### config.mk
export PLATFORM = asap7
export DESIGN_NAME = fft_frame_sched_flat
export DESIGN_NICKNAME = d
export VERILOG_FILES = /design/src/rtl/fft_frame_sched_if.sv /design/src/rtl/fft_frame_sched.sv /design/src/flat_wrapper.sv
export SDC_FILE = /design/constraint.sdc
export NUM_CORES = 1
export LEC_CHECK = 0
export BUFFER_PORTS_ARGS = -buffer_cell BUFx3_ASAP7_75t_R
export CORE_ASPECT_RATIO = 0.7
export CORE_MARGIN = 0.5
export CORE_UTILIZATION = 30
export CORNER = BC
export DETAILED_ROUTE_END_ITERATION = 6
export SETUP_SLACK_MARGIN = 15.0
export SLEW_MARGIN = 5
export SYNTH_ARGS = -nofsm -noshare
export SYNTH_HDL_FRONTEND = slang
export SYNTH_SLANG_ARGS = --single-unit
export TNS_END_PERCENT = 10
### constraint.sdc
# times in ps, capacitances in fF
create_clock -name clk -period 250 [get_ports clk]
set_clock_uncertainty 10 [all_clocks]
set_input_delay 50 -clock clk [delete_from_list [all_inputs] [get_ports clk]]
set_output_delay 50 -clock clk [all_outputs]
set_load 0.5 [all_outputs]
### src/rtl/fft_frame_sched_if.sv
// Bundle of the sample source, load-port, FFT-core and output-stream signals
// around the frame scheduler. The master modport is the scheduler itself,
// the slave modport is the surrounding environment (source, memory, core, sink).
// Handshake: a sample moves when in_valid and in_ready are both high on a rising
// clock edge; out_valid/ld_wr_en/fft_out_en are qualifiers with no backpressure.
interface fft_frame_sched_if #(
  parameter int bit_width = 29,
  parameter int SIZE      = 4
);
  logic                 in_valid;
  logic                 in_ready;
  logic [bit_width-1:0] in_re;
  logic [bit_width-1:0] in_im;
  logic                 ld_wr_en;
  logic [SIZE:0]        ld_wr_addr;
  logic [bit_width-1:0] ld_re;
  logic [bit_width-1:0] ld_im;
  logic                 mem_sel;
  logic                 fft_start;
  logic                 fft_out_en;
  logic [bit_width-1:0] fft_re;
  logic [bit_width-1:0] fft_im;
  logic                 out_valid;
  logic                 out_last;
  logic [bit_width-1:0] out_re;
  logic [bit_width-1:0] out_im;
  logic                 frame_done;
  logic [15:0]          frame_cnt;
  logic                 drop_err;
  logic                 tmo_err;
  logic [1:0]           dbg_state;

  modport master (
    input  in_valid, in_re, in_im, fft_out_en, fft_re, fft_im,
    output in_ready, ld_wr_en, ld_wr_addr, ld_re, ld_im, mem_sel, fft_start,
           out_valid, out_last, out_re, out_im, frame_done, frame_cnt,
           drop_err, tmo_err, dbg_state
  );

  modport slave (
    output in_valid, in_re, in_im, fft_out_en, fft_re, fft_im,
    input  in_ready, ld_wr_en, ld_wr_addr, ld_re, ld_im, mem_sel, fft_start,
           out_valid, out_last, out_re, out_im, frame_done, frame_cnt,
           drop_err, tmo_err, dbg_state
  );
endinterface

### src/rtl/fft_frame_sched.sv
// Frame scheduler for the in-place FFT core: LOAD N samples into the butterfly
// memory, pulse the core start, forward the N-beat result stream, then count
// the frame. A 16-bit watchdog aborts a RUN phase that never completes.
// Optional macro FFT_SCHED_BITREV_EN: load addresses are the bit-reversed
// sample index (decimation-in-time order); otherwise natural order.
// dbg_state exposes the FSM state: 0=LOAD 1=START 2=RUN 3=DONE.
module fft_frame_sched #(
  parameter int bit_width = 29,
  parameter int N         = 16,
  parameter int SIZE      = 4,
  parameter int TIMEOUT   = 1024
) (
  input  logic                clk,
  input  logic                rst_n,
  fft_frame_sched_if.master   bus
);

  typedef enum logic [1:0] {
    S_LOAD  = 2'd0,
    S_START = 2'd1,
    S_RUN   = 2'd2,
    S_DONE  = 2'd3
  } state_t;

  localparam logic [SIZE-1:0] LAST_IDX = SIZE'(N - 1);
  localparam logic [15:0]     WD_LIMIT = 16'(TIMEOUT - 1);

  state_t               state_q;
  logic                 in_ready_q;
  logic                 mem_sel_q;
  logic [SIZE-1:0]      load_cnt_q;
  logic [SIZE-1:0]      out_cnt_q;
  logic [15:0]          wd_q;
  logic                 ld_wr_en_q;
  logic [SIZE:0]        ld_wr_addr_q;
  logic [bit_width-1:0] ld_re_q;
  logic [bit_width-1:0] ld_im_q;
  logic                 fft_start_q;
  logic                 out_valid_q;
  logic                 out_last_q;
  logic [bit_width-1:0] out_re_q;
  logic [bit_width-1:0] out_im_q;
  logic                 frame_done_q;
  logic [15:0]          frame_cnt_q;
  logic                 drop_err_q;
  logic                 tmo_err_q;

  // Memory address for the k-th sample of a frame; MSB is always 0.
  function automatic logic [SIZE:0] load_addr(input logic [SIZE-1:0] cnt);
    logic [SIZE:0] a;
    a = '0;
`ifdef FFT_SCHED_BITREV_EN
    for (int i = 0; i < SIZE; i++) begin
      a[i] = cnt[SIZE-1-i];
    end
`else
    a[SIZE-1:0] = cnt;
`endif
    return a;
  endfunction

  // Frame FSM with all outputs registered; pulses default low every cycle.
  always_ff @(posedge clk or negedge rst_n) begin
    if (!rst_n) begin
      state_q      <= S_LOAD;
      in_ready_q   <= 1'b1;
      mem_sel_q    <= 1'b1;
      load_cnt_q   <= '0;
      out_cnt_q    <= '0;
      wd_q         <= '0;
      ld_wr_en_q   <= 1'b0;
      ld_wr_addr_q <= '0;
      ld_re_q      <= '0;
      ld_im_q      <= '0;
      fft_start_q  <= 1'b0;
      out_valid_q  <= 1'b0;
      out_last_q   <= 1'b0;
      out_re_q     <= '0;
      out_im_q     <= '0;
      frame_done_q <= 1'b0;
      frame_cnt_q  <= '0;
      drop_err_q   <= 1'b0;
      tmo_err_q    <= 1'b0;
    end else begin
      ld_wr_en_q   <= 1'b0;
      fft_start_q  <= 1'b0;
      out_valid_q  <= 1'b0;
      out_last_q   <= 1'b0;
      frame_done_q <= 1'b0;

      // A sample offered while not ready is lost; remember it until reset.
      if (bus.in_valid && !in_ready_q) begin
        drop_err_q <= 1'b1;
      end

      case (state_q)
        S_LOAD: begin
          if (bus.in_valid && in_ready_q) begin
            ld_wr_en_q   <= 1'b1;
            ld_wr_addr_q <= load_addr(load_cnt_q);
            ld_re_q      <= bus.in_re;
            ld_im_q      <= bus.in_im;
            load_cnt_q   <= load_cnt_q + 1'b1;
            if (load_cnt_q == LAST_IDX) begin
              state_q    <= S_START;
              in_ready_q <= 1'b0;
            end
          end
        end

        S_START: begin
          // Last load write lands this cycle; hand the memory port to the core.
          state_q     <= S_RUN;
          fft_start_q <= 1'b1;
          mem_sel_q   <= 1'b0;
          wd_q        <= '0;
        end

        S_RUN: begin
          if (bus.fft_out_en) begin
            out_valid_q <= 1'b1;
            out_re_q    <= bus.fft_re;
            out_im_q    <= bus.fft_im;
            out_last_q  <= (out_cnt_q == LAST_IDX);
            out_cnt_q   <= out_cnt_q + 1'b1;
          end
          // The final beat wins over a watchdog expiry in the same cycle.
          if (bus.fft_out_en && (out_cnt_q == LAST_IDX)) begin
            state_q <= S_DONE;
          end else if (wd_q == WD_LIMIT) begin
            state_q    <= S_LOAD;
            tmo_err_q  <= 1'b1;
            load_cnt_q <= '0;
            out_cnt_q  <= '0;
            wd_q       <= '0;
            mem_sel_q  <= 1'b1;
            in_ready_q <= 1'b1;
          end else begin
            wd_q <= wd_q + 1'b1;
          end
        end

        S_DONE: begin
          state_q      <= S_LOAD;
          frame_done_q <= 1'b1;
          frame_cnt_q  <= frame_cnt_q + 1'b1;
          load_cnt_q   <= '0;
          out_cnt_q    <= '0;
          wd_q         <= '0;
          mem_sel_q    <= 1'b1;
          in_ready_q   <= 1'b1;
        end

        default: begin
          state_q <= S_LOAD;
        end
      endcase
    end
  end

  assign bus.in_ready   = in_ready_q;
  assign bus.ld_wr_en   = ld_wr_en_q;
  assign bus.ld_wr_addr = ld_wr_addr_q;
  assign bus.ld_re      = ld_re_q;
  assign bus.ld_im      = ld_im_q;
  assign bus.mem_sel    = mem_sel_q;
  assign bus.fft_start  = fft_start_q;
  assign bus.out_valid  = out_valid_q;
  assign bus.out_last   = out_last_q;
  assign bus.out_re     = out_re_q;
  assign bus.out_im     = out_im_q;
  assign bus.frame_done = frame_done_q;
  assign bus.frame_cnt  = frame_cnt_q;
  assign bus.drop_err   = drop_err_q;
  assign bus.tmo_err    = tmo_err_q;
  assign bus.dbg_state  = state_q;

endmodule

### src/flat_wrapper.sv
// flat-port wrapper written by rule: the top's interface ports become plain ports
module fft_frame_sched_flat 
#(
  parameter int bit_width = 29,
  parameter int N         = 16,
  parameter int SIZE      = 4,
  parameter int TIMEOUT   = 1024
)
  (clk, rst_n, bus_in_valid, bus_in_re, bus_in_im, bus_fft_out_en, bus_fft_re, bus_fft_im, bus_in_ready, bus_ld_wr_en, bus_ld_wr_addr, bus_ld_re, bus_ld_im, bus_mem_sel, bus_fft_start, bus_out_valid, bus_out_last, bus_out_re, bus_out_im, bus_frame_done, bus_frame_cnt, bus_drop_err, bus_tmo_err, bus_dbg_state);
  fft_frame_sched_if #(.bit_width(bit_width), .SIZE(SIZE)) bus_i ();
  input  logic clk;
  input  logic rst_n;
  input wire logic [$bits(bus_i.in_valid)-1:0] bus_in_valid;
  input wire logic [$bits(bus_i.in_re)-1:0] bus_in_re;
  input wire logic [$bits(bus_i.in_im)-1:0] bus_in_im;
  input wire logic [$bits(bus_i.fft_out_en)-1:0] bus_fft_out_en;
  input wire logic [$bits(bus_i.fft_re)-1:0] bus_fft_re;
  input wire logic [$bits(bus_i.fft_im)-1:0] bus_fft_im;
  output wire logic [$bits(bus_i.in_ready)-1:0] bus_in_ready;
  output wire logic [$bits(bus_i.ld_wr_en)-1:0] bus_ld_wr_en;
  output wire logic [$bits(bus_i.ld_wr_addr)-1:0] bus_ld_wr_addr;
  output wire logic [$bits(bus_i.ld_re)-1:0] bus_ld_re;
  output wire logic [$bits(bus_i.ld_im)-1:0] bus_ld_im;
  output wire logic [$bits(bus_i.mem_sel)-1:0] bus_mem_sel;
  output wire logic [$bits(bus_i.fft_start)-1:0] bus_fft_start;
  output wire logic [$bits(bus_i.out_valid)-1:0] bus_out_valid;
  output wire logic [$bits(bus_i.out_last)-1:0] bus_out_last;
  output wire logic [$bits(bus_i.out_re)-1:0] bus_out_re;
  output wire logic [$bits(bus_i.out_im)-1:0] bus_out_im;
  output wire logic [$bits(bus_i.frame_done)-1:0] bus_frame_done;
  output wire logic [$bits(bus_i.frame_cnt)-1:0] bus_frame_cnt;
  output wire logic [$bits(bus_i.drop_err)-1:0] bus_drop_err;
  output wire logic [$bits(bus_i.tmo_err)-1:0] bus_tmo_err;
  output wire logic [$bits(bus_i.dbg_state)-1:0] bus_dbg_state;
  assign bus_i.in_valid = bus_in_valid;
  assign bus_i.in_re = bus_in_re;
  assign bus_i.in_im = bus_in_im;
  assign bus_i.fft_out_en = bus_fft_out_en;
  assign bus_i.fft_re = bus_fft_re;
  assign bus_i.fft_im = bus_fft_im;
  assign bus_in_ready = bus_i.in_ready;
  assign bus_ld_wr_en = bus_i.ld_wr_en;
  assign bus_ld_wr_addr = bus_i.ld_wr_addr;
  assign bus_ld_re = bus_i.ld_re;
  assign bus_ld_im = bus_i.ld_im;
  assign bus_mem_sel = bus_i.mem_sel;
  assign bus_fft_start = bus_i.fft_start;
  assign bus_out_valid = bus_i.out_valid;
  assign bus_out_last = bus_i.out_last;
  assign bus_out_re = bus_i.out_re;
  assign bus_out_im = bus_i.out_im;
  assign bus_frame_done = bus_i.frame_done;
  assign bus_frame_cnt = bus_i.frame_cnt;
  assign bus_drop_err = bus_i.drop_err;
  assign bus_tmo_err = bus_i.tmo_err;
  assign bus_dbg_state = bus_i.dbg_state;
  fft_frame_sched #(.bit_width(bit_width), .N(N), .SIZE(SIZE), .TIMEOUT(TIMEOUT)) u_core (.clk(clk), .rst_n(rst_n), .bus(bus_i));
endmodule
## Yosys cells after proc, flatten, opt, wreduce, memory -nomap -nowiden

Cells that the tools add are included.

- Bits in registers: 171
- Word-level logic and storage cells: 83
- ROM bits: 0
- Bits in writable memories: 0
- Latch bits: 0
- Memories: 0
- Input port bits: 120

- Bitwise operators: 1
- Multiplexer cells: 30
- Multipliers: 0
- Reductions and logical operators: 18
- Shift operators: 0
- Divide/modulo/power cells: 0
- Eq/ne operators: 11
- Add/sub/neg operators: 4
- Magnitude comparators: 0

Operators with widths:

| kind | count |
|---|---|
| $add A16 B1 Y16 const B | 2 |
| $mux W16 | 2 |
| $pmux W16 S2 | 1 |
| $mux W4 | 6 |
| $eq A16 B10 Y1 const B | 1 |
| $mux W1 | 12 |
| $pmux W4 S3 | 1 |
| $reduce_and A3 Y1 | 3 |
| $add A4 B1 Y4 const B | 2 |
| $eq A4 B4 Y1 const B | 2 |
| $mux W2 | 4 |
| $pmux W2 S4 | 1 |
| $pmux W4 S2 | 1 |
| $ne A2 B1 Y1 const B | 3 |
| $pmux W1 S3 | 2 |
| $reduce_and A2 Y1 | 3 |
| $reduce_bool A3 Y1 | 2 |
| $reduce_and A5 Y1 | 1 |
| $eq A2 B2 Y1 const B | 2 |
| $reduce_and A4 Y1 | 1 |
| $reduce_bool A2 Y1 | 2 |
| $logic_and A1 B1 Y1 | 3 |
| $ne A3 B1 Y1 const B | 1 |
| $eq A2 B1 Y1 const B | 1 |
| other kinds (5) | 5 |

## Logic depth before layout (Yosys ltp)

Gate-level depths: netlist of run 1.

- Depth after elaboration: 5
- Gate-level depth with buffers: 7
- Depth with buffers taken out: 5

## Worst setup path before layout of run 1

OpenSTA, ideal clock, no wires.

- Kind: register -> register
- From: register u_core.wd_q[0]
- To: register u_core.wd_q[13]
- Library setup time: 14.6 ps
- Stages on the path, launching flop included: 7
- Slack: 12.5 ps
- Required time: 225.4 ps
- Arrival: 212.9 ps
- Path buffers: 1
- Path through: DFFASRHQNx1 OR4x1 BUFx2 OR4x1 OR5x1 XOR2x2 AND2x2

- Cells in the longest elaborated chain, start to end: 4
- Elaborated cells between the ends (all ways): 5
- Classes of those cells: 1 x add/sub; 1 x eq/ne; 3 x mux

RTL lines:

| what | RTL line | source |
|---|---|---|
| start: declaration | fft_frame_sched.sv:33 | `logic [15:0] wd_q;` |
| start signal: assignment | fft_frame_sched.sv:139 | `wd_q <= wd_q + 1'b1;` |
| $add A16 B1 Y16 or $eq A16 B10 Y1 (tied branches) | fft_frame_sched.sv:139, fft_frame_sched.sv:130 |  |
| $mux W16 * | fft_frame_sched.sv:130 | `end else if (wd_q == WD_LIMIT) begin` |
| $mux W16 * | fft_frame_sched.sv:128 | `if (bus.fft_out_en && (out_cnt_q == LAST_IDX)) begin` |
| $pmux W16 S2 * | fft_frame_sched.sv:96 | `case (state_q)` |

Every way passes the cells marked *; elsewhere a longest branch is shown, timed or not. The select of a mux whose other input is x is not followed.
A chain may end at the register's enable or synchronous reset.

## Final worst setup path of run 1

- From: register u_core.state_q[0] (netlist: u_core.bus.dbg_state[0])
- To: register u_core.out_im_q[27] (netlist: u_core.bus.out_im[27])

- Cells in the longest elaborated chain, start to end: 2

RTL lines:

| what | RTL line | source |
|---|---|---|
| start: declaration | fft_frame_sched.sv:28 | `state_t state_q;` |
| start signal: assignment | fft_frame_sched.sv:65 | `state_q <= S_LOAD;` |
| start signal: assignment | fft_frame_sched.sv:105 | `state_q <= S_START;` |
| start signal: assignment | fft_frame_sched.sv:113 | `state_q <= S_RUN;` |
| $eq A2 B2 Y1 | fft_frame_sched.sv:96 |  |
| $reduce_and A2 Y1 (no line) | -- |  |
| end signal: assignment | fft_frame_sched.sv:123 | `out_im_q <= bus.fft_im;` |
| end: declaration | fft_frame_sched.sv:42 | `logic [bit_width-1:0] out_im_q;` |

Every way passes these cells.

==> summary.txt, run 1 <==
Timing
  – Max transition margin: around three fifths
  – Setup TNS Final: 0 ps
  – Final-report hold violation count: 0
  – Min cycle time layout: 232 ps
  – Fin crit share: roughly 93%
  – Fmax achieved: about 4300 MHz
  – Final setup vio count: 0
  – RSZ-0062 raised after global routing: yes
  – Slew @ Worst Pin: 131 ps
  – Slew Viols, Final: 0
  – Hold_ws: ~3.1 ps

Cells and area
  – Final Cell Area: ~160 µm²
  – # diodes: 0
  – Fillcell total: between 1500 and 2000
  – Share of post-route cells with drive strength above 1: approximately two fifths
  – Register area: ~65 µm²
  – Final nets: approximately 1400
  – Layout area overhead: 39.2%
  – Area of the multi-input gates: 37.0 µm²

Logic synthesis
  – Post-synthesis instance area: approximately 110 µm²
  – #FFs+latches synth: roughly 170
  – Synthesized area per cell: ~0.15 µm²
  – Post-synth cell types: 29
  – Sequential share of the synthesized area: between 50% and 60%
  – Ys Warns: 1
  – Synth Instances: 756

Pwr
  – Sw power: 0.00147 W
  – Clk pwr share: 24.6%
  – Worst VDD drop: 7640 µV
  – Sequential power share: about a third
  – P per Cell Area: 31200 nW/µm²
  – Cell Int Power: ~0.0034 W
  – Comb pwr share: between 40% and 50%
  – Switching Fraction: a little under a third
  – Final total power: 0.00483 W
  – Leakage: a little under 80 nW

Detailed routing
  – Routed Antenna Nets: 0
  – Vias per cell: 6.07
  – Vias: roughly 8300
  – Drt wl/cell: around 1.9 µm
  – Wl on M2: ~1.1 mm
  – # DRC: 0
  – Drt total wl: approximately 2.5 mm
  – M4 WL post-DR: around 300 µm
  – DR iter-0 viols: ~220
  – Routed M3 length: around 1.0 mm
  – Drt pass-1 iters: 3

CTS
  – Num CTS Buffers: 17
  – Root Buffer: BUFx8
  – CTS tree: done
  – Clock Sinks: between 150 and 200
  – Clk slew on worst S/H paths: around 12 ps
  – Clock Tree Buf Depth: 2
  – Post-CTS Resized: 0
  – Skew-Pair Late Insertion Delay: slightly below 60 ps
  – H-tree depth: 4
  – Postcts setup bufs: 0

Critical path
  – Worst Path Required: approximately 280 ps
  – CP Max Fanout: slightly below 60
  – Setup crit end kind: flop
  – WS Path Type: flop to flop
  – Startpoint Class: flop
  – Crit. Startpoint: u_core.bus.dbg_state[0]$_DFFE_PN0P_
  – Worst r2r src: u_core.bus.dbg_state[0]$_DFFE_PN0P_
  – Crit path arrival time: between 200 and 300 ps

Job
  – Max-Cap Viols: 0

Die
  – Row cnt: slightly below 60
  – Core Footprint: ~370 µm²
  – IO Count: 268
  – Starting Density: 30.5%
  – DIE HEIGHT: 17.1 µm
  – DIE AREA: between 400 and 500 µm²
  – Die width: roughly 24 µm

Min path
  – Worst Hold Class: input pin to flop
  – Hold wc startpoint: bus_in_im[4]

Global routing
  – Largest net degree at the start of global routing: 60
  – Vias in the first global route: 7704
  – GRT Overall Usage: approximately 7.6%
  – Global-route wire length before repair: approximately 4 mm
  – Total gr overflow: 0

Placement
  – HPWL Detailed: 1.83 mm
  – Post-DP Area: ~150 µm²
  – Gpl congestion: roughly 0.56
  – I/O Buffers: approximately 270

Status
  – Status: finished, final reports clean
==> final timing paths <==
check | end | slack (ps) | depth (start not counted)
min in group asynchronous | u_core.bus.out_re[19]$_DFFE_PN0P_ | 13 | 3
hold / removal | u_core.bus.ld_im[4]$_DFFE_PN0P_ | 3 | 3
hold reg to reg | u_core.bus.ld_wr_addr[0]$_DFFE_PN0P_ | 30 | 1
max in group asynchronous | u_core.bus.ld_im[1]$_DFFE_PN0P_ | 130 | 4
setup reg to reg | u_core.bus.out_im[27]$_DFFE_PN0P_ | 18 | 6
setup / recovery | u_core.bus.out_im[27]$_DFFE_PN0P_ | 18 | 6
==> flip-flops by register name, summed over array words and instances, names as in the netlist, 2 cells and up <==
signal                 cells
u_core.load_cnt_q          4
u_core.bus.dbg_state       2
u_core.bus.frame_cnt      16
u_core.wd_q               16
u_core.out_cnt_q           4
u_core.bus.ld_re          29
u_core.bus.ld_im          29
u_core.bus.ld_wr_addr      4
u_core.bus.out_re         29
u_core.bus.out_im         29
==> final cells by class <==
type	instances	share of cell area, %
flip-flops and latches	171	41.8
multi-input cells	388	23.9
repair buffers	321	18.1
tie cells	172	4.85
inverters	163	4.60
clock buffers	24	4.15
well taps	118	2.22
clock inverters	7	0.414
==> cell usage after synthesis <==
library cell	instances	share of area, %
NOR2x1	6	0.47
AND5x1	2	0.21
OA211x2	1	0.10
AO32x1	2	0.21
NAND3x1	1	0.14
XNOR2x1	1	0.16
OR5x1	4	0.42
OAI22x1	1	0.13
AND4x1	5	0.46
NAND2x1	11	0.86
AOI211x1	1	0.16
NOR3x1	1	0.14
OR3x1	20	1.6
DFFASRHQNx1	171	58
AO21x1	125	9.8
AND2x2	132	10
OR4x1	14	1.3
AND3x1	10	0.79
AOI21x1	3	0.31
XOR2x2	9	1.3
OR2x2	7	0.55
TIELOx1	1	0.039
TIEHIx1	1	0.039
AO221x1	3	0.39
OAI21x1	9	0.94
INVx1	163	6.4
XNOR2x2	12	1.7
BUFx2	32	2.1
OA21x2	8	0.73
==> worst max-delay path: stages, from the launching register on <==
cell and delay, ps:
DFFASRHQNx1 54, INVx1 23, OR3x1 31, INVx1 11, BUFx6f 22, AND2x2 26
AO21x1 12
==> stage by stage <==
step,utilization (%),std cells,setup slack [ps]
CTS,42.2,1351,16.4
global route,42.4,1364,12.6
global placement,39.8,1297,22.1
finish,42.4,1364,17.7
floorplan,-,926,13.8
detailed placement,39.8,1297,21.8
==> layout by cell type, fill, tap and decap left out, drive strengths merged <==
cell type | Yosys | layout
NAND2 | 11 | 11
AND2 | 132 | 132
AO221 | 3 | 3
AO21 | 125 | 125
OA21 | 8 | 8
XOR2 | 9 | 9
OR2 | 7 | 7
TIEHI | 1 | 171
INV | 163 | 170
OAI22 | 1 | 1
OR4 | 14 | 14
AND4 | 5 | 5
TIELO | 1 | 1
NOR3 | 1 | 1
NAND3 | 1 | 1
BUF | 32 | 345
AOI211 | 1 | 1
OR3 | 20 | 20
DFFASRHQN | 171 | 171
AO32 | 2 | 2
AOI21 | 3 | 3
NOR2 | 6 | 6
XNOR2 | 13 | 13
OA211 | 1 | 1
AND3 | 10 | 10
OR5 | 4 | 4
OAI21 | 9 | 9
AND5 | 2 | 2
==> kinds of logic (layout without fill, tap and decap cells) <==
logic type | after synthesis | in the layout | synth area share (%)
AO/OA/AOI/OAI | 153 | 153 | 12.8
other | 2 | 172 | 0.0785
XOR/XNOR | 22 | 22 | 3.18
buffers and inverters | 195 | 515 | 8.49
flip-flops | 171 | 171 | 58.2
AND/OR/NAND/NOR | 213 | 213 | 17.3
==> power groups by stage <==
stage	sequential [W]	clock (W)	combinational [W]
after floorplan	0.00169	0	0.00113
after global placement	0.00170	0	0.00194
after detailed placement	0.00170	0	0.00195
after CTS	0.00169	0.00121	0.00196
after global routing	0.00171	0.00125	0.00206
final	0.00169	0.00119	0.00196
==> routing by layer <==
layer / vias up / share of wire (%) / global-route usage (%)
M1: 3119 / - / -
M2: 4459 / 43 / 19.4
M3: 546 / 41 / 12.9
M4: 159 / 12 / 3.74
M5: 0 / 4.0 / 2.28
M6: 0 / 0 / 0
M7: - / 0 / 0
==> repair_timing <==
action                                  4_1_cts  5_1_grt
hold buffers                                 23       13
endpoints found under the setup margin        0       13
endpoints found under the hold margin        48       17
Note: power is estimated with default switching activity, not from simulation.
==> run 2: changes to the inputs <==
--- a/config.mk
+++ b/config.mk
@@ -8,9 +8,10 @@
 export BUFFER_PORTS_ARGS = -buffer_cell BUFx3_ASAP7_75t_R
 export CORE_ASPECT_RATIO = 0.7
 export CORE_MARGIN = 0.5
-export CORE_UTILIZATION = 30
+export CORE_UTILIZATION = 53
 export CORNER = BC
 export DETAILED_ROUTE_END_ITERATION = 6
+export PLACE_DENSITY = 0.82
 export SETUP_SLACK_MARGIN = 15.0
 export SLEW_MARGIN = 5
 export SYNTH_ARGS = -nofsm -noshare
==> run 2 against run 1 <==
Against the previous run: final cell count up 4.3%; first-iteration DRC count up 19%; routed wire length up 3.9%; non-clock buffer count up 87; core utilization up 35 points; clock power down 27%; global-route usage up 5.6 points; critical path type unchanged; highest routed layer unchanged.
==> summary.txt, run 2 (synthesis results as in run 1) <==
Die
  – IO Count: 268 (unchanged)
  – Row cnt: 44 (-25%)
  – DIE AREA: 241 µm² (-42%)
  – DIE HEIGHT: 13.1 µm (-23%)
  – Starting Density: 54.3% (+24 points)
  – Core Footprint: 205 µm² (-44%)
  – Die width: 18.3 µm (-24%)

Critical path
  – Max stage delay cell, worst path: DFFASRHQNx1
  – Setup crit end kind: flop
  – CP max stage delay: 49 ps (-5 ps)
  – Startpoint Class: flop
  – Crit path arrival time: 268 ps (+4 ps)
  – Critical-path cell list: BUFx3, INVx1, OR3x1, INVx1, BUFx4, AND2x2, AO21x1
  – WS Path Type: flop to flop
  – CP Max Fanout: 39 (-34%)
  – Reg2Reg Depth: 7 (+1)
  – Worst Path Required: 288 ps (+6 ps)
  – Most used cell along the critical path: INVx1

CTS
  – Skew-Pair Late Insertion Delay: 64 ps (+5 ps)
  – H-tree depth: 4 (unchanged)
  – CTS tree: done
  – Clock Sinks: 171 (unchanged)
  – Clk slew on worst S/H paths: 13 ps (about the same)
  – Root Buffer: BUFx4
  – Clock Tree Buf Depth: 2 (unchanged)
  – Num CTS Buffers: 17 (unchanged)

Timing
  – Fmax achieved: 4350 MHz (+0.97%)
  – Slew Viols, Final: 0 (unchanged)
  – Setup TNS Final: 0 ps (unchanged)
  – Max transition margin: 62.9% (+3.8 points)
  – Final setup vio count: 0 (unchanged)
  – Fin crit share: 92.0% (-0.89 points)
  – Min cycle time layout: 230 ps (-2.22 ps)
  – RSZ-0062 raised after global routing: yes
  – Final-report hold violation count: 0 (unchanged)
  – Slew @ Worst Pin: 119 ps (-12.1 ps)

Global routing
  – Global-route wire length before repair: 4.10 mm (+1.3%)
  – Total gr overflow: 0 (unchanged)
  – Largest net degree at the start of global routing: 60 (unchanged)
  – Vias in the first global route: 8331 (+8.1%)
  – GRT Overall Usage: 13.3% (+5.6 points)

Detailed routing
  – DR iter-0 viols: 259 (+19%)
  – Vias: 8920 (+7.7%)
  – Drt total wl: 2.63 mm (+3.9%)
  – Vias per cell: 6.27 (+3.3%)
  – Drt wl/cell: 1.85 µm (-0.33%)
  – Routed Antenna Nets: 0 (unchanged)
  – Drt pass-1 iters: 4 (+1)
  – # DRC: 0 (unchanged)

Pwr
  – Switching Fraction: 32.5% (+2.1 points)
  – P per Cell Area: 28700 nW/µm² (-7.8%)
  – Comb pwr share: 44.0% (+3.5 points)
  – Worst VDD drop: 8830 µV (+16%)
  – Sequential power share: 36.9% (+2.0 points)
  – Cell Int Power: 0.00308 W (-8.4%)
  – Leakage: 79.9 nW (+1.7%)
  – Clk pwr share: 19.1% (-5.5 points)
  – Final total power: 0.00456 W (-5.6%)
  – Sw power: 0.00148 W (+0.78%)

Status
  – Status: finished, final reports clean

Cells and area
  – Most frequent cells in the layout: BUFx3 (282), DFFASRHQNx1 (171), TIEHIx1 (171), INVx1 (162), AND2x2 (132)
  – Fillcell total: 920 (-50%)
  – Layout area overhead: 42.5%
  – # diodes: 0 (unchanged)
  – Post-Route Utilization: 77.3% (+35 points)
  – Area of the multi-input gates: 37.0 µm² (unchanged)
  – Final nets: 1441 (+6.4%)
  – Most common cell after layout, fill and taps aside: BUFx3
  – Share of post-route cells with drive strength above 1: 45.7% (+3.9 points)
  – Register area: 64.8 µm² (unchanged)

Placement
  – I/O Buffers: 266 (unchanged)
  – HPWL Detailed: 1.85 mm (+1.2%)
  – Gpl congestion: 0.563 (+0.25%)

Min path
  – Hold path cells: 3 (unchanged)
  – Worst Hold Class: input pin to flop

Job
  – Max-Cap Viols: 0 (unchanged)
-- run 2: cell type report --
cell class	instances	share of cell area, %
Clock inverter	14	1.08
Inverter	163	4.50
Tap cell	88	1.62
Tie cell	172	4.74
Clock buffer	18	2.27
Sequential cell	171	40.8
Timing Repair Buffer	408	21.6
Multi-Input combinational cell	388	23.3
-- run 2: through the flow --
| stage | worst slack, ps | instances | hold WS [ps] | area, µm² |
|---|---|---|---|---|
| after CTS | 16.3 | 1415 | 0.0256 | 158 |
| after detailed placement | 16.2 | 1271 | 29.9 | 145 |
| final | 19.9 | 1422 | 1.73 | 159 |
| after global placement | 21.0 | 1271 | 29.5 | 145 |
| after floorplan | 13.8 | 926 | 14.2 | 119 |
| after global routing | 12.9 | 1422 | 0.0699 | 159 |
-- run 2: power groups by stage --
stage               sequential [W]  clock, W  combinational (W)
CTS                        0.00168  0.000878            0.00199
floorplan                  0.00169         0            0.00113
finish                     0.00168  0.000872            0.00201
global route               0.00170  0.000909            0.00209
global placement           0.00170         0            0.00191
detailed placement         0.00171         0            0.00193
-- run 2: worst max-delay path: cells and delay by family (launching register included) --
family	cells	cell delay, ps
buffers and inverters	4	75
AND/OR/NAND/NOR	2	54
flip-flops	1	49
AO/OA/AOI/OAI	1	13
-- run 2: routing by layer --
layer  GRT usage (%)  part of all wire (%)  routed length, µm
M7                 0                     0                  0
M5              3.72                   3.8                101
M6                 0                     0                  0
M4              5.42                    16                420
M3              25.1                    47               1240
M2              31.7                    33                875
-- run 2: final timing paths --
kind / from / endpoint / slack (ps)
max reg2reg: u_core.bus.dbg_state[0]$_DFFE_PN0P_ / u_core.bus.out_re[6]$_DFFE_PN0P_ / 20
min: bus_fft_re[4] / u_core.bus.out_re[4]$_DFFE_PN0P_ / 2
min reg2reg: u_core.bus.ld_wr_addr[0]$_DFFE_PN0P_ / u_core.bus.ld_wr_addr[0]$_DFFE_PN0P_ / 31
max: u_core.bus.dbg_state[0]$_DFFE_PN0P_ / u_core.bus.out_re[6]$_DFFE_PN0P_ / 20
max in group asynchronous: rst_n / u_core.bus.ld_re[14]$_DFFE_PN0P_ / 139
min in group asynchronous: rst_n / u_core.bus.out_im[14]$_DFFE_PN0P_ / 7
-- run 2: repair_timing --
action,CTS,global route
hold buffers,111,7
endpoints found under the hold margin,134,7
cloned,0,0
resized for setup,1,3
setup buffers,1,0
endpoints found under the setup margin,30,40
==> run 3: changes to the inputs <==
==> constraint.sdc (replaced) <==
# times in ps, capacitances in fF
create_clock -name clk -period 220 [get_ports clk]
set_clock_uncertainty 10 [all_clocks]
set_input_delay 44 -clock clk [delete_from_list [all_inputs] [get_ports clk]]
set_output_delay 44 -clock clk [all_outputs]
set_load 0.5 [all_outputs]
==> run 3 against run 2 <==
Against the previous run: the flow now finishes with violations (setup timing); routed wire length up 6.1%; core utilization up 4.0 points; sequential power increased by 14%; register-to-register slack worse by 20 ps; largest power group unchanged; combinational power is 26% higher; count of clock-buffer cells in the layout rose by 3; die area stayed put; critical endpoint is now bus_dbg_state[1]; critical path depth fell by 2; sequential share of layout area decreased by 2.0 points.
==> summary.txt, run 3 (synthesis results as in run 1) <==
Status
  – Status: complete, but fails checks
  – Failing checks: setup timing

CTS
  – Num CTS Buffers: 17 (unchanged)
  – Clock Tree Buf Depth: 2 (unchanged)
  – Clock Sinks: 171 (unchanged)
  – CTS tree: done
  – Skew-Pair Late Insertion Delay: 64 ps (about the same)
  – Clk slew on worst S/H paths: 16 ps (+3 ps)
  – Root Buffer: BUFx4
  – H-tree depth: 4 (unchanged)

Placement
  – HPWL Detailed: 1.81 mm (-2.2%)
  – Pre-CTS WS: 7.97 ps (-8.20 ps)
  – I/O Buffers: 266 (unchanged)
  – DP Cell Count: 1289 (+1.4%)
  – Gpl congestion: 0.564 (+0.21%)

Die
  – Row cnt: 44 (unchanged)
  – Starting Density: 54.3% (unchanged)
  – Die width: 18.3 µm (unchanged)
  – IO Count: 268 (unchanged)
  – DIE HEIGHT: 13.1 µm (unchanged)
  – Core Footprint: 205 µm² (unchanged)
  – DIE AREA: 241 µm² (unchanged)

Detailed routing
  – Drt pass-1 iters: 3 (-1)
  – Vias: 9264 (+3.9%)
  – Wl on M2: 909 µm (+3.9%)
  – M4 WL post-DR: 423 µm (+0.71%)
  – Vias per cell: 6.37 (+1.5%)
  – DR iter-0 viols: 272 (+5.0%)
  – # DRC: 0 (unchanged)
  – Routed M3 length: 1.35 mm (+9.0%)
  – Drt total wl: 2.79 mm (+6.1%)
  – Routed Antenna Nets: 0 (unchanged)
  – Drt wl/cell: 1.92 µm (+3.7%)

Cells and area
  – Final nets: 1475 (+2.4%)
  – Layout area overhead: 49.9%
  – Most common cell after layout, fill and taps aside: BUFx3
  – Most frequent cells in the layout: BUFx3 (299), DFFASRHQNx1 (171), TIEHIx1 (171), INVx1 (158)
  – Fillcell total: 850 (-7.6%)
  – # diodes: 0 (unchanged)
  – Register area: 64.8 µm² (unchanged)
  – Area of the multi-input gates: 41.0 µm² (+11%)
  – Final Non-Filler Cells: 1455 (+2.3%)
  – Post-Route Utilization: 81.3% (+4.0 points)
  – Share of post-route cells with drive strength above 1: 47.6% (+1.9 points)

Global routing
  – GRT Overall Usage: 14.2% (+0.87 points)
  – Vias in the first global route: 8709 (+4.5%)
  – Largest net degree at the start of global routing: 60 (unchanged)
  – Global-route wire length before repair: 4.38 mm (+6.9%)
  – Total gr overflow: 0 (unchanged)

Timing
  – Slew Viols, Final: 0 (unchanged)
  – Slew @ Worst Pin: 93.4 ps (-25.4 ps)
  – Max transition margin: 70.8% (+7.9 points)
  – Fin crit share: 101%
  – Final-report hold violation count: 0 (unchanged)
  – Final setup margin: -1.83 ps (-21.7 ps)
  – Min cycle time layout: ~220 ps
  – RSZ-0062 raised after global routing: yes
  – Fmax achieved: between 4000 and 5000 MHz
  – Setup TNS Final: -1.83 ps (-1.83 ps)
  – Final setup vio count: 1 (+1)

Critical path
  – WS Path Type: flop to output port
  – CP Max Fanout: 2 (-95%)
  – Crit path arrival time: 168 ps (-100 ps)
  – Setup crit end kind: output port
  – Worst Path Required: 166 ps (-122 ps)
  – Startpoint Class: flop

Job
  – Max-Cap Viols: 0 (unchanged)

Min path
  – Worst Hold Class: input pin to flop

Pwr
  – Leakage: 91.4 nW (+14%)
  – Worst VDD drop: 10000 µV (+14%)
  – P per Cell Area: 32700 nW/µm² (+14%)
  – Final total power: 0.00546 W (+20%)
run 3: cell count changes in the layout (fill, tap and decap cells not counted), moves of 2 or more:
cell,delta
AND2x2,-66
AND2x4,+66
BUFx10,+2
BUFx12,+2
BUFx12f,+2
BUFx2,+6
BUFx3,+17
BUFx6f,+7
INVx1,-4
run 3: power by group:
part / switching (W) / internal [W] / total, W
combinational: 0.00110 / 0.00143 / 0.00253
sequential: 0.000183 / 0.00173 / 0.00191
clock: 0.000464 / 0.000556 / 0.00102
run 3: critical path, cell delays in order, from the launching register on:
cell,delay (ps)
DFFASRHQNx1,46
BUFx6f,18
BUFx12f,13
INVx5,5
BUFx6f,11
BUFx6f,10
run 3: worst paths after layout:
check / startpoint / end / slack, ps / cells after the start
max: u_core.bus.dbg_state[1]$_DFFE_PN0P_ / bus_dbg_state[1] / -2 / 5
min: bus_in_im[15] / u_core.bus.ld_im[15]$_DFFE_PN0P_ / 4 / 4
max reg2reg: u_core.bus.dbg_state[1]$_DFFE_PN0P_ / u_core.load_cnt_q[3]$_DFFE_PN0P_ / 0.3 / 7
min reg2reg: u_core.bus.ld_wr_addr[0]$_DFFE_PN0P_ / u_core.bus.ld_wr_addr[0]$_DFFE_PN0P_ / 31 / 1
max in group asynchronous: rst_n / u_core.bus.frame_cnt[11]$_DFFE_PN0P_ / 126 / 5
min in group asynchronous: rst_n / u_core.bus.mem_sel$_DFFE_PN1P_ / 12 / 4
run 3: routing by layer:
metal / up-vias / GRT usage, % / share of wire (%)
M5: 2 / 4.06 / 4.0
M4: 180 / 5.08 / 15
M2: 4861 / 33.1 / 33
M3: 860 / 27.8 / 48
M6: 0 / 0 / 0
M7: - / 0 / 0
M1: 3361 / - / -
run 3: repair_timing:
item                                    CTS  global route
cloned                                    0             2
hold buffers                            123             0
pin swaps                                65            19
endpoints found under the setup margin   47           145
setup buffers                            10             0
hold endpoints to repair                144             0
gates resized for setup                  77            30
run 3: cell type report:
| type | count | share of cell area (%) |
|---|---|---|
| Sequential cell | 171 | 38.8 |
| Multi-Input combinational cell | 388 | 24.6 |
| Timing Repair Buffer | 442 | 23.1 |
| Tie cell | 172 | 4.50 |
| Inverter | 163 | 4.36 |
| Clock buffer | 21 | 2.48 |
| Tap cell | 88 | 1.54 |
| Clock inverter | 10 | 0.681 |
run 3: metrics by stage:
step | hold slack [ps] | area [µm²]
after detailed placement | 29.5 | 146
after global placement | 29.4 | 146
after CTS | 2.81 | 166
final | 4.13 | 167
after floorplan | 8.21 | 119
after global routing | 1.69 | 167
